$ cat src/rtl/booth_seq_mult_if.sv
// rtl/booth_seq_mult_if.sv - handshake/operand/result bundle for booth_seq_mult
//
// Purpose: groups the request side (start, is_signed, a, b) and the response
//          side (ready, busy, done, product) of the sequential Booth multiplier.
// Modports:
//   master - requester: drives start/is_signed/a/b, observes ready/busy/done/product
//   slave  - multiplier: observes the request, drives ready/busy/done/product
interface booth_seq_mult_if #(
    parameter int WIDTH = 8
);
    logic                 start;
    logic                 is_signed;
    logic [WIDTH-1:0]     a;
    logic [WIDTH-1:0]     b;
    logic                 ready;
    logic                 busy;
    logic                 done;
    logic [2*WIDTH-1:0]   product;

    modport master (
        output start, is_signed, a, b,
        input  ready, busy, done, product
    );

    modport slave (
        input  start, is_signed, a, b,
        output ready, busy, done, product
    );
endinterface

$ cat src/rtl/booth_seq_mult.sv
// rtl/booth_seq_mult.sv - iterative radix-2 Booth multiplier, one Booth step per clock
//
// Purpose: shared multi-cycle multiplier, signed or unsigned per operation,
//          one operation in flight, result held until the next accepted start.
// Ports:
//   clk    - rising-edge clock
//   rst_n  - asynchronous active-low reset
//   bus    - booth_seq_mult_if.slave: start/is_signed/a/b in, ready/busy/done/product out
// Optional feature macro: BOOTH_EARLY_TERM_EN
//   When defined, a CALC cycle whose remaining multiplier bits all equal Q_1
//   skips straight to the end with one variable arithmetic shift.
module booth_seq_mult #(
    parameter int WIDTH = 8
) (
    input  logic                 clk,
    input  logic                 rst_n,
    booth_seq_mult_if.slave      bus
);
    // Two bits of headroom on Acc/M keep -2^(WIDTH-1) negation and
    // unsigned full-scale operands exact.
    localparam int AW = WIDTH + 2;
    localparam int QW = WIDTH + 1;
    localparam int CW = $clog2(WIDTH + 2);
    localparam int SW = AW + QW + 1;

    typedef enum logic [1:0] {
        S_IDLE = 2'd0,
        S_CALC = 2'd1,
        S_DONE = 2'd2
    } state_t;

    state_t               r_state;
    logic [AW-1:0]        r_m;
    logic [AW-1:0]        r_acc;
    logic [QW-1:0]        r_q;
    logic                 r_q1;
    logic [CW-1:0]        r_count;
    logic                 r_ready;
    logic                 r_busy;
    logic                 r_done;
    logic [2*WIDTH-1:0]   r_product;

    logic [AW-1:0]        w_m_ext;
    logic [QW-1:0]        w_q_ext;
    logic [AW-1:0]        w_sum;
    logic [SW-1:0]        w_step;
    logic [SW-1:0]        w_next;
    logic [CW-1:0]        w_next_count;

    assign w_m_ext = bus.is_signed ? {{2{bus.a[WIDTH-1]}}, bus.a} : {2'b00, bus.a};
    assign w_q_ext = bus.is_signed ? {bus.b[WIDTH-1], bus.b} : {1'b0, bus.b};

    always_comb begin
        w_sum = r_acc;
        case ({r_q[0], r_q1})
            2'b10:   w_sum = r_acc - r_m;
            2'b01:   w_sum = r_acc + r_m;
            default: w_sum = r_acc;
        endcase
    end

    // Arithmetic right shift of {sum, Q, Q_1} by one: Q_1 falls off the end.
    assign w_step = {w_sum[AW-1], w_sum, r_q};

`ifdef BOOTH_EARLY_TERM_EN
    logic          w_et_hit;
    logic [SW-1:0] w_et_shift;

    // Remaining multiplier bits Q[count-1:0] all equal to Q_1 means every
    // remaining Booth pair is 00 or 11, so only shifting is left to do.
    always_comb begin
        w_et_hit = 1'b1;
        for (int i = 0; i < QW; i++) begin
            if ((i < int'(r_count)) && (r_q[i] != r_q1)) begin
                w_et_hit = 1'b0;
            end
        end
    end

    assign w_et_shift   = $signed({r_acc, r_q, r_q1}) >>> r_count;
    assign w_next       = w_et_hit ? w_et_shift : w_step;
    assign w_next_count = w_et_hit ? '0 : (r_count - 1'b1);
`else
    assign w_next       = w_step;
    assign w_next_count = r_count - 1'b1;
`endif

    always_ff @(posedge clk or negedge rst_n) begin
        if (!rst_n) begin
            r_state   <= S_IDLE;
            r_m       <= '0;
            r_acc     <= '0;
            r_q       <= '0;
            r_q1      <= 1'b0;
            r_count   <= '0;
            r_ready   <= 1'b1;
            r_busy    <= 1'b0;
            r_done    <= 1'b0;
            r_product <= '0;
        end else begin
            case (r_state)
                S_IDLE: begin
                    if (bus.start) begin
                        r_m     <= w_m_ext;
                        r_q     <= w_q_ext;
                        r_q1    <= 1'b0;
                        r_acc   <= '0;
                        r_count <= CW'(WIDTH + 1);
                        r_ready <= 1'b0;
                        r_busy  <= 1'b1;
                        r_state <= S_CALC;
                    end
                end
                S_CALC: begin
                    r_acc   <= w_next[SW-1:QW+1];
                    r_q     <= w_next[QW:1];
                    r_q1    <= w_next[0];
                    r_count <= w_next_count;
                    if (w_next_count == '0) begin
                        r_product <= w_next[2*WIDTH:1];
                        r_busy    <= 1'b0;
                        r_done    <= 1'b1;
                        r_state   <= S_DONE;
                    end
                end
                S_DONE: begin
                    r_done  <= 1'b0;
                    r_ready <= 1'b1;
                    r_state <= S_IDLE;
                end
                default: begin
                    r_ready <= 1'b1;
                    r_busy  <= 1'b0;
                    r_done  <= 1'b0;
                    r_state <= S_IDLE;
                end
            endcase
        end
    end

    assign bus.ready   = r_ready;
    assign bus.busy    = r_busy;
    assign bus.done    = r_done;
    assign bus.product = r_product;
endmodule
$ cat src/flat_wrapper.sv
// flat-port wrapper written by rule: the top's interface ports become plain ports
module booth_seq_mult_flat 
#(
    parameter int WIDTH = 8
)
  (clk, rst_n, bus_start, bus_is_signed, bus_a, bus_b, bus_ready, bus_busy, bus_done, bus_product);
  booth_seq_mult_if #(.WIDTH(WIDTH)) bus_i ();
  input  logic clk;
  input  logic rst_n;
  input wire logic [$bits(bus_i.start)-1:0] bus_start;
  input wire logic [$bits(bus_i.is_signed)-1:0] bus_is_signed;
  input wire logic [$bits(bus_i.a)-1:0] bus_a;
  input wire logic [$bits(bus_i.b)-1:0] bus_b;
  output wire logic [$bits(bus_i.ready)-1:0] bus_ready;
  output wire logic [$bits(bus_i.busy)-1:0] bus_busy;
  output wire logic [$bits(bus_i.done)-1:0] bus_done;
  output wire logic [$bits(bus_i.product)-1:0] bus_product;
  assign bus_i.start = bus_start;
  assign bus_i.is_signed = bus_is_signed;
  assign bus_i.a = bus_a;
  assign bus_i.b = bus_b;
  assign bus_ready = bus_i.ready;
  assign bus_busy = bus_i.busy;
  assign bus_done = bus_i.done;
  assign bus_product = bus_i.product;
  booth_seq_mult #(.WIDTH(WIDTH)) u_core (.clk(clk), .rst_n(rst_n), .bus(bus_i));
endmodule
$ cat config.mk
export PLATFORM = ihp-sg13g2
export DESIGN_NAME = booth_seq_mult_flat
export DESIGN_NICKNAME = d
export VERILOG_FILES = /design/src/rtl/booth_seq_mult_if.sv /design/src/rtl/booth_seq_mult.sv /design/src/flat_wrapper.sv
export SDC_FILE = /design/constraint.sdc
export NUM_CORES = 1
export LEC_CHECK = 0
export ABC_AREA = 1
export BUFFER_PORTS_ARGS = -buffer_cell sg13g2_buf_4
export CORE_MARGIN = 24
export CORE_UTILIZATION = 61
export CTS_BUF_LIST = sg13g2_buf_4 sg13g2_buf_8 sg13g2_buf_16
export CTS_CLUSTER_DIAMETER = 200
export DETAILED_ROUTE_END_ITERATION = 8
export HOLD_SLACK_MARGIN = 0.12
export PLACE_DENSITY_LB_ADDON = 0.3
export SYNTH_ARGS = -nofsm -noshare
export SYNTH_HDL_FRONTEND = slang
export SYNTH_SLANG_ARGS = --single-unit
export TNS_END_PERCENT = 20
$ cat constraint.sdc
create_clock -name clk -period 3.6 [get_ports clk]
set_clock_uncertainty 0.2 [all_clocks]
set_input_delay 0.18 -clock clk [delete_from_list [all_inputs] [get_ports clk]]
set_output_delay 0.18 -clock clk [all_outputs]
set_load 0.1 [all_outputs]
==> qor.yml, run 1 <==
status:
  run_status: "complete, no violations"
critical_path:
  path_class: "flip-flop to flip-flop"
  start_kind: "flip-flop"
  crit_fanout: 8
  cpMostUsedCell: "nand2_2"
  worstPathRequired_ns: 3.52
  slowest_stage: "dfrbpq_1"
  crit_chain: "inv_4, nand2_2, buf_1, nand3_1, a21oi_1, a21oi_1, o21ai_1, nand2_1, nand2_2, nand2_2, nand2_2, nand2_2, nand2_2, nand2_2, nand2_2, nand2_2, nand2_1, nand2_2, nand2_2, nand2_1, nand2_1, nand3_1, nand2_1"
  slowest_delay_ns: 0.23
  worstSetupEndpointType: "flip-flop"
  arrival_ns: 2.06
  r2r_cells: 23
global_route:
  grt_pass1_wl_microns: 14600
  antenna_found_initial: 0
  first_global_vias: 2297
  grt_util_all_layers_pct: 6.617
  overflow: 0
  grt_max_degree: 9
timing:
  drv_fanout: 0
  slew_viol_final: 0
  max_freq_mhz: 467.4
  finalCriticalPeriod_ns: 2.140
  finalHoldViolations: 0
  tightest_slew_ns: 0.3041
  fin_setup_tns_ns: 0
  relSlewSlack_pct: 87.87
  rsz0062_at_grt: "false"
  min_period_over_period_pct: 59.44
  setup_viol: 0
route:
  via_per_inst: 5.787
  wl_per_cell_microns: 22.42
  drt_iter0_drc: 161
  ant_nets: 0
  first_pass_iters: 4
  wl_microns: 8945
  drcViolationCount: 0
  vias: 2309
job:
  drv_cap: 0
clock_tree:
  clk_latency_ns: 0.23
  cts_tree: "built"
  cts_buffers: 9
  cts.path.max_buffers: 2
  cts_max_level: 3
  clk_pin_slew_ns: 0.05
  clock-sinks: 53
  root_buffer: "buf_4"
logic_synthesis:
  synth.distinct_cells: 22
  avgSynthCellArea_sq_um: 15.83
  synthTopCellsByCount: "nand2_1, dfrbpq_1, o21ai_1"
  synth_fp_nets: 326
  synth-seq-cells: 53
  seq_area_frac_synth_pct: 53.60
  synth_top_area_share_pct: 53.60
  yosysWarnings: 1
  ys.flop_type: "dfrbpq_1"
  synth_top_area_cell: "dfrbpq_1"
  synth.area.top_cells: "dfrbpq_1, nand2_1, o21ai_1, xnor2_1, a21oi_1"
  yosysMostFrequentCell: "nand2_1"
  synth_area_sq_mm: 0.004844
  syn_inst: 306
floorplan:
  core_area_sq_mm: 0.007385
  die_area_sq_mm: 0.01880
  ios: 39
  start_util_pct: 65.60
  die_x_microns: 137.1
  die-height_microns: 137.1
  row_count: 22
  nWellTaps: 0
pwr:
  ir_drop_mv: 3.543
  power_density_mw_per_mm2: 489.6
  leakage_uw: 0.1295
placed_design:
  gp_congestion: 0.4698
  numPortBuffers: 38
  place_area_sq_mm: 0.005476
  hpwl_microns: 6359
layout:
  diodes: 0
  post-route-util_pct: 83.22
  area_growth_syn_to_layout_pct: 26.85
  stdcell_area_sq_mm: 0.006145
  nNetsFinal: 418
  drive_above_1_share_pct: 15.54
min_path:
  hold_depth: 2
  min-delay-path-class: "flip-flop to flip-flop"
==> cells by family after synthesis <==
logic type | synth area share [%]
AND/OR/NAND/NOR | 18.28
AO/OA/AOI/OAI | 14.38
flip-flops | 53.60
buffers and inverters | 5.281
XOR/XNOR | 6.592
multiplexers | 1.873
==> layout by cell type, fill, tap and decap left out, types with 4 or more instances in the layout <==
| cell type | instances |
|---|---|
| a21oi_1 | 20 |
| a22oi_1 | 5 |
| buf_1 | 20 |
| buf_4 | 47 |
| dfrbpq_1 | 53 |
| dlygate4sd3_1 | 32 |
| inv_1 | 36 |
| mux2_1 | 5 |
| nand2_1 | 57 |
| nand2_2 | 13 |
| nand2b_1 | 5 |
| nand3_1 | 9 |
| nor2_1 | 18 |
| o21ai_1 | 45 |
| xnor2_1 | 18 |
| xor2_1 | 4 |
==> report_power, final <==
group,switching [uW],internal [uW]
Sequential,117,1180
Clock,122,94.7
Combinational,938,561
Total,1180,1830
==> metal layers <==
metal | wire (microns) | vias up | track usage [%]
Metal1 | - | 1226 | -
Metal2 | 4788 | 1014 | 17.52
Metal3 | 3784 | 69 | 9.822
Metal4 | 372 | 0 | 0
Metal5 | 0 | - | 0
==> final cells by class <==
type | instances | area [sq um]
Sequential cell | 53 | 2596
Multi-Input combinational cell | 210 | 1992
Fill cell | 272 | 1239
Timing Repair Buffer | 90 | 1219
Inverter | 34 | 190.5
Clock buffer | 9 | 130.6
Clock inverter | 3 | 16.33
==> flip-flops by register name, indices dropped and copies added, names as in the netlist <==
register	cells
u_core.r_state	2
u_core.r_q1	1
u_core.r_count	4
u_core.bus.busy	1
u_core.r_m	9
u_core.r_q	9
u_core.r_acc	9
u_core.bus.ready	1
u_core.bus.product	16
u_core.bus.done	1
==> critical path: cells and delay by family (launching register included) <==
family	cells	cell delay (ns)
AO/OA/AOI/OAI	3	0.36
AND/OR/NAND/NOR	18	1.01
buffers and inverters	2	0.22
flip-flops	1	0.23
==> worst paths after layout <==
check | start | end | slack [ns]
max reg2reg | u_core.r_q[0]$_DFFE_PN0P_ | u_core.r_acc[8]$_DFFE_PN0P_ | 1.46
max | u_core.r_q[0]$_DFFE_PN0P_ | u_core.r_acc[8]$_DFFE_PN0P_ | 1.46
max in group asynchronous | rst_n | u_core.bus.product[12]$_DFFE_PN0P_ | 1.86
min reg2reg | u_core.bus.product[13]$_DFFE_PN0P_ | u_core.bus.product[13]$_DFFE_PN0P_ | 0.12
min in group asynchronous | rst_n | u_core.r_m[8]$_DFFE_PN0P_ | 0.34
min | u_core.bus.product[13]$_DFFE_PN0P_ | u_core.bus.product[13]$_DFFE_PN0P_ | 0.12
==> metrics by stage <==
stage	setup slack (ns)	power (uW)	hold WS [ns]	cells
3_5_place_dp	1.489	2693	0.08495	355
3_3_place_gp	1.609	2638	0.07920	355
6_report	1.460	3009	0.1229	399
2_1_floorplan	1.807	2355	0.06212	306
5_1_grt	1.252	3202	0.1354	399
4_1_cts	1.471	2993	0.1257	399
==> timing repair <==
item	in CTS	in global routing
hold buffers	32	0
resized for setup	0	0
setup buffers	0	0
hold endpoints to repair	39	0
Note: power is estimated with default switching activity, not from simulation.
==> inputs of run 2 (changes only) <==
Settings changed: CORE_UTILIZATION 61 to 57.
Clock period 3.6 ns to 1.97 ns, I/O delays scaled along.
==> run 2 against run 1 <==
Compared with the run above:
- global-route usage up 0.19 points
- non-clock buffer count rose by 21
- power rose by 90%
- maximum frequency grew 10%
- register-to-register slack worse by 1.4 ns
- clock-buffer cell count unchanged
- die area is 4.5% higher
- routed wire length grew 6.9%
- hold slack lost 0.010 ns
- sequential share of layout area is 1.1 points lower
- clock power up 88%
- sequential cell count stayed put
==> qor.yml, run 2 (synthesized netlist as in run 1, its figures left out) <==
route:
  vias: 2414  # +4.5%
  first_pass_iters: 4  # unchanged
  wl_metal3_microns: 3760  # -0.63%
  wl_metal4_microns: 444  # +19%
  wl_metal2_microns: 5361  # +12%
  drt_iter0_drc: 265  # +65%
  via_per_inst: 5.748  # -0.68%
  wl_per_cell_microns: 22.78  # +1.6%
  ant_nets: 0  # unchanged
  wl_microns: 9566  # +6.9%
  drcViolationCount: 0  # unchanged
layout:
  nFillCells: 328  # +21%
  layout_commonest_cell: "nand2_1"
  layout_common_cells: "nand2_1, dfrbpq_1, buf_4"
  multiInputGateArea_sq_mm: 0.002014  # +1.1%
  nNetsFinal: 439  # +5.0%
  drive_above_1_share_pct: 17.86  # +2.3 points
  fin_cells: 420  # +5.3%
  seqCellArea_sq_mm: 0.002604  # +0.28%
  largest_reg_flops: 16  # unchanged
  area_growth_syn_to_layout_pct: 30.71
  stdcell_area_sq_mm: 0.006332  # +3.0%
  diodes: 0  # unchanged
placed_design:
  place_area_sq_mm: 0.005512  # +0.66%
  numPortBuffers: 38  # unchanged
  dp.cells: 360  # +1.4%
  gp_congestion: 0.5171  # +10%
  hpwl_microns: 6750  # +6.2%
  place_ws_ns: -0.006297  # -1.495 ns
floorplan:
  die_area_sq_mm: 0.01965  # +4.5%
  die_x_microns: 140.2  # +2.2%
  nWellTaps: 0  # unchanged
  row_count: 23  # +4.5%
  die-height_microns: 140.2  # +2.2%
  core_area_sq_mm: 0.008012  # +8.5%
  start_util_pct: 60.46  # -5.1 points
  ios: 39  # unchanged
pwr:
  power_density_mw_per_mm2: 903.8  # +85%
  ir_drop_mv: 6.483  # +83%
  combPwrFrac_pct: 51.4  # +1.6 points
  power.switching_uw: 2259  # +92%
  internal_power_uw: 3464  # +89%
  seqPwrFrac_pct: 41.5  # -1.5 points
  leakage_uw: 0.1566  # +21%
  switching_share_pct: 39.47  # +0.36 points
  p_clk_share_pct: 7.1  # about the same
  finalPower_uw: 5723  # +90%
clock_tree:
  cts_max_level: 3  # unchanged
  clock-sinks: 53  # unchanged
  root_buffer: "buf_4"
  clk_latency_ns: 0.23  # about the same
  cts_tree: "built"
  cts.path.max_buffers: 2  # unchanged
  cts_buffers: 9  # unchanged
  clk_pin_slew_ns: 0.05  # about the same
timing:
  timing.final.ws_setup_ns: 0.02497  # -1.435 ns
  relSlewSlack_pct: 89.66  # +1.8 points
  worst_hold_slack_ns: 0.1126  # -0.01037 ns
  drv_fanout: 0  # unchanged
  rsz0062_at_grt: "true"
  finalHoldViolations: 0  # unchanged
  slew_viol_final: 0  # unchanged
  max_freq_mhz: 514.1  # +10%
  min_period_over_period_pct: 98.73  # +39 points
  tightest_slew_ns: 0.2592  # -0.04486 ns
  setup_viol: 0  # unchanged
  finalCriticalPeriod_ns: 1.945  # -0.1946 ns
min_path:
  min-delay-path-class: "flip-flop to flip-flop"
global_route:
  grt_util_all_layers_pct: 6.807  # +0.19 points
  grt_max_degree: 9  # unchanged
  antenna_found_initial: 0  # unchanged
  grt_pass1_wl_microns: 15180  # +3.9%
  overflow: 0  # unchanged
  first_global_vias: 2439  # +6.2%
critical_path:
  worstSetupEndpointType: "flip-flop"
  start_kind: "flip-flop"
  arrival_ns: 1.86  # -0.20 ns
  crit_fanout: 5  # -3
  worstPathRequired_ns: 1.89  # -1.63 ns
  path_class: "flip-flop to flip-flop"
status:
  run_status: "complete, no violations"
job:
  drv_cap: 0  # unchanged
## run 2: cell types whose count changed in the layout (fill, tap and decap cells not counted), sizes merged
cell | before | now
buf | 67 | 89
dlygate4sd3 | 32 | 31
## run 2: worst paths after layout
check | slack (ns) | from | endpoint | cells past startpoint
min | 0.11 | u_core.r_m[1]$_DFFE_PN0P_ | u_core.r_m[1]$_DFFE_PN0P_ | 2
max | 0.02 | u_core.r_q[0]$_DFFE_PN0P_ | u_core.r_acc[7]$_DFFE_PN0P_ | 21
max reg2reg | 0.02 | u_core.r_q[0]$_DFFE_PN0P_ | u_core.r_acc[7]$_DFFE_PN0P_ | 21
min reg2reg | 0.11 | u_core.r_m[1]$_DFFE_PN0P_ | u_core.r_m[1]$_DFFE_PN0P_ | 2
min in group asynchronous | 0.23 | rst_n | u_core.r_count[1]$_DFFE_PN0P_ | 2
max in group asynchronous | 0.80 | rst_n | u_core.r_m[1]$_DFFE_PN0P_ | 4
## run 2: timing repair
item	in CTS	in global routing
resized for setup	1	14
hold buffers	31	0
hold endpoints to repair	53	0
setup endpoints to repair	2	9
setup buffers	7	10
pin swaps	6	21
## run 2: cell type report
class,instances,area share [%]
clock buffers,9,2.063
clock inverters,3,0.2579
inverters,34,3.209
multi-input cells,210,31.81
flip-flops and latches,53,41.12
repair buffers,111,21.55
## run 2: through the flow
step / setup TNS, ns / utilization [%]
after floorplan: 0 / -
after global placement: 0 / 68.80
after detailed placement: -0.006297 / 68.80
after global routing: -0.7065 / 79.03
final: 0 / 79.03
after CTS: 0 / 77.60
## run 2: critical path: stages (launching register included)
cell and delay [ns]:
dfrbpq_2 0.21, inv_4 0.03, nand2_2 0.05, nand2_1 0.05, nand2_1 0.06, nand3_1 0.15
a21oi_2 0.11, o21ai_1 0.10, nand2_1 0.06, nand2_2 0.07, nand2_2 0.05, nand2_2 0.06
nand2_2 0.04, nand2_2 0.06, nand2_2 0.05, nand2_2 0.06, nand2_2 0.05, nand3_1 0.11
nand2_2 0.07, nand2b_1 0.08, nand3_1 0.07, nand2_1 0.04
## run 2: layer usage
metal   track usage [%]  part of all wire [%]  vias to the layer above
Metal1                -                     -                     1262
Metal2            18.43                    56                     1083
Metal3            9.820                    39                       69
Metal4                0                   4.6                        0
Metal5                0                     0                        -
## run 2: power by group through the flow
stage	clock network [uW]	registers, uW	logic [uW]
floorplan	0	2870	1430
global placement	0	2370	2500
detailed placement	0	2380	2570
CTS	416	2360	2800
global route	453	2410	3240
finish	408	2370	2940
==> inputs of run 3 (changes only) <==
Settings changed: CORE_UTILIZATION 57 to 61.
Clock period 1.97 ns to 2.25 ns, I/O delays scaled along.
==> run 3 against run 2 <==
Compared with the run above:
- first-iteration DRC count is 30% lower
- core utilization is 4.6 points higher
- cell count is 4.0% lower
- sequential cell count stayed put
- critical path depth is 3 lower
- global-route usage is 0.23 points higher
- sequential share of layout area is 0.95 points higher
- routed wire length is 0.17% lower
- sequential power is 13% lower
- maximum frequency is 7.0% lower
==> qor.yml, run 3 (synthesized netlist as in run 1, its figures left out) <==
critical_path:
  worstSetupEndpointType: "flip-flop"
  crit_start: "u_core.r_m[1]$_DFFE_PN0P_"
  rr_startpoint: "u_core.r_m[1]$_DFFE_PN0P_"
  crit_fanout: 4  # -1
  rr_endpoint: "u_core.r_acc[8]$_DFFE_PN0P_"
  r2r_cells: 18  # -14%
  reg2reg_slack_ns: 0.16  # +0.13 ns
  path_class: "flip-flop to flip-flop"
  arrival_ns: 2.00  # +0.14 ns
  worstPathRequired_ns: 2.16  # +0.27 ns
  start_kind: "flip-flop"
floorplan:
  row_count: 22  # -4.3%
  nWellTaps: 0  # unchanged
  core_area_sq_mm: 0.007385  # -7.8%
  ios: 39  # unchanged
  die_x_microns: 137.1  # -2.2%
  start_util_pct: 65.60  # +5.1 points
  die_area_sq_mm: 0.01880  # -4.3%
  die-height_microns: 137.1  # -2.2%
pwr:
  leakage_uw: 0.1252  # -20%
  power_density_mw_per_mm2: 790.1  # -13%
  finalPower_uw: 4880  # -15%
  ir_drop_mv: 5.533  # -15%
route:
  ant_nets: 0  # unchanged
  wl_microns: 9550  # -0.17%
  drcViolationCount: 0  # unchanged
  vias: 2421  # +0.29%
  drt_iter0_drc: 185  # -30%
  wl_per_cell_microns: 23.70  # +4.0%
  first_pass_iters: 4  # unchanged
  via_per_inst: 6.007  # +4.5%
min_path:
  hold_depth: 1  # -1
  min_from: "u_core.r_state[0]$_DFFE_PN0P_"
  min-delay-path-class: "flip-flop to flip-flop"
  worst_hold_path.endpoint: "u_core.bus.busy$_DFFE_PN0P_"
global_route:
  first_global_vias: 2428  # -0.45%
  grt_pass1_wl_microns: 15430  # +1.7%
  grt_max_degree: 9  # unchanged
  overflow: 0  # unchanged
  grt_util_all_layers_pct: 7.036  # +0.23 points
  antenna_found_initial: 0  # unchanged
layout:
  drive_above_1_share_pct: 16.38  # -1.5 points
  layout_common_cells: "nand2_1, dfrbpq_1, buf_4"
  nFillCells: 277  # -16%
  post-route-util_pct: 83.64  # +4.6 points
  diodes: 0  # unchanged
  nNetsFinal: 422  # -3.9%
  area_growth_syn_to_layout_pct: 27.49
  layout_commonest_cell: "nand2_1"
  largest_reg_flops: 16  # unchanged
clock_tree:
  root_buffer: "buf_4"
  clk_pin_slew_ns: 0.05  # about the same
  cts_buffers: 9  # unchanged
  cts_max_level: 3  # unchanged
  clk_latency_ns: 0.23  # about the same
  cts_tree: "built"
  clock-sinks: 53  # unchanged
  cts.path.max_buffers: 2  # unchanged
placed_design:
  numPortBuffers: 38  # unchanged
  gp_congestion: 0.4696  # -9.2%
  hpwl_microns: 6630  # -1.8%
timing:
  finalHoldViolations: 0  # unchanged
  worst_hold_slack_ns: 0.1126  # +0.00002100 ns
  finalCriticalPeriod_ns: 2.092  # +0.1470 ns
  drv_fanout: 0  # unchanged
  tightest_slew_ns: 0.2714  # +0.01215 ns
  max_freq_mhz: 478.0  # -7.0%
  relSlewSlack_pct: 89.18  # -0.48 points
  fin_setup_tns_ns: 0  # unchanged
  setup_viol: 0  # unchanged
  min_period_over_period_pct: 92.98  # -5.8 points
  slew_viol_final: 0  # unchanged
status:
  run_status: "complete, no violations"
job:
  drv_cap: 0  # unchanged
==> run 3: cell count changes in the layout (fill, tap and decap cells not counted), moves of 2 or more <==
cell,delta
nand2_2,-3
dfrbpq_1,+3
inv_1,+2
dfrbpq_2,-3
inv_4,-2
buf_1,-17
nand2_1,+3
==> run 3: layer usage <==
layer	global-route usage, %	vias to the layer above	wire (microns)
Metal3	10.19	105	3898
Metal5	0	-	0
Metal4	0	0	576
Metal2	18.96	1089	5075
Metal1	-	1227	-
==> run 3: layout make-up <==
type / count / area, sq um / share of cell area, %
Inverter: 34 / 192.3 / 3.114
Sequential cell: 53 / 2598 / 42.07
Timing Repair Buffer: 94 / 1241 / 20.09
Clock inverter: 3 / 16.33 / 0.2644
Multi-Input combinational cell: 210 / 1998 / 32.34
Clock buffer: 9 / 130.6 / 2.115
==> run 3: what timing repair did <==
| action | in CTS | in global routing |
|---|---|---|
| hold endpoints to repair | 46 | 0 |
| resized for setup | 0 | 4 |
| setup buffers | 0 | 3 |
| endpoints found under the setup margin | 0 | 1 |
| hold buffers | 31 | 0 |
==> run 3: through the flow <==
step,std cells,area (sq um),setup slack (ns)
2_1_floorplan,306,4844,0.4568
3_3_place_gp,357,5490,0.3791
3_5_place_dp,357,5490,0.2265
4_1_cts,400,6144,0.2006
5_1_grt,403,6176,-0.02143
6_report,403,6176,0.1580
==> run 3: worst max-delay path, cell delays in order, from the launching register on <==
cell,delay (ns)
dfrbpq_1,0.18
inv_1,0.07
nand3_1,0.11
or2_1,0.14
o21ai_1,0.15
xnor2_1,0.19
xor2_1,0.20
nand2_2,0.08
nand2_2,0.05
nand2_2,0.05
nand2_2,0.05
nand2_2,0.06
nand2_1,0.07
nand2_2,0.07
nand2_2,0.04
nand2_1,0.06
nand2_1,0.04
nand3_1,0.10
nand2_1,0.06
==> run 3: power by group <==
part / internal [uW] / switching (uW) / total, uW
Sequential: 1880 / 187 / 2070
Clock: 152 / 194 / 346
Combinational: 907 / 1560 / 2460
Total: 2940 / 1940 / 4880
==> run 3: worst max path at each step <==
stage                                        to  slack (ns)  cells past startpoint
floorplan           u_core.r_acc[8]$_DFFE_PN0P_        0.46                     22
global placement    u_core.r_acc[8]$_DFFE_PN0P_        0.38                     22
detailed placement  u_core.r_acc[8]$_DFFE_PN0P_        0.23                     18
CTS                 u_core.r_acc[8]$_DFFE_PN0P_        0.20                     18
global route        u_core.r_acc[8]$_DFFE_PN0P_       -0.02                     18
finish              u_core.r_acc[8]$_DFFE_PN0P_        0.16                     18
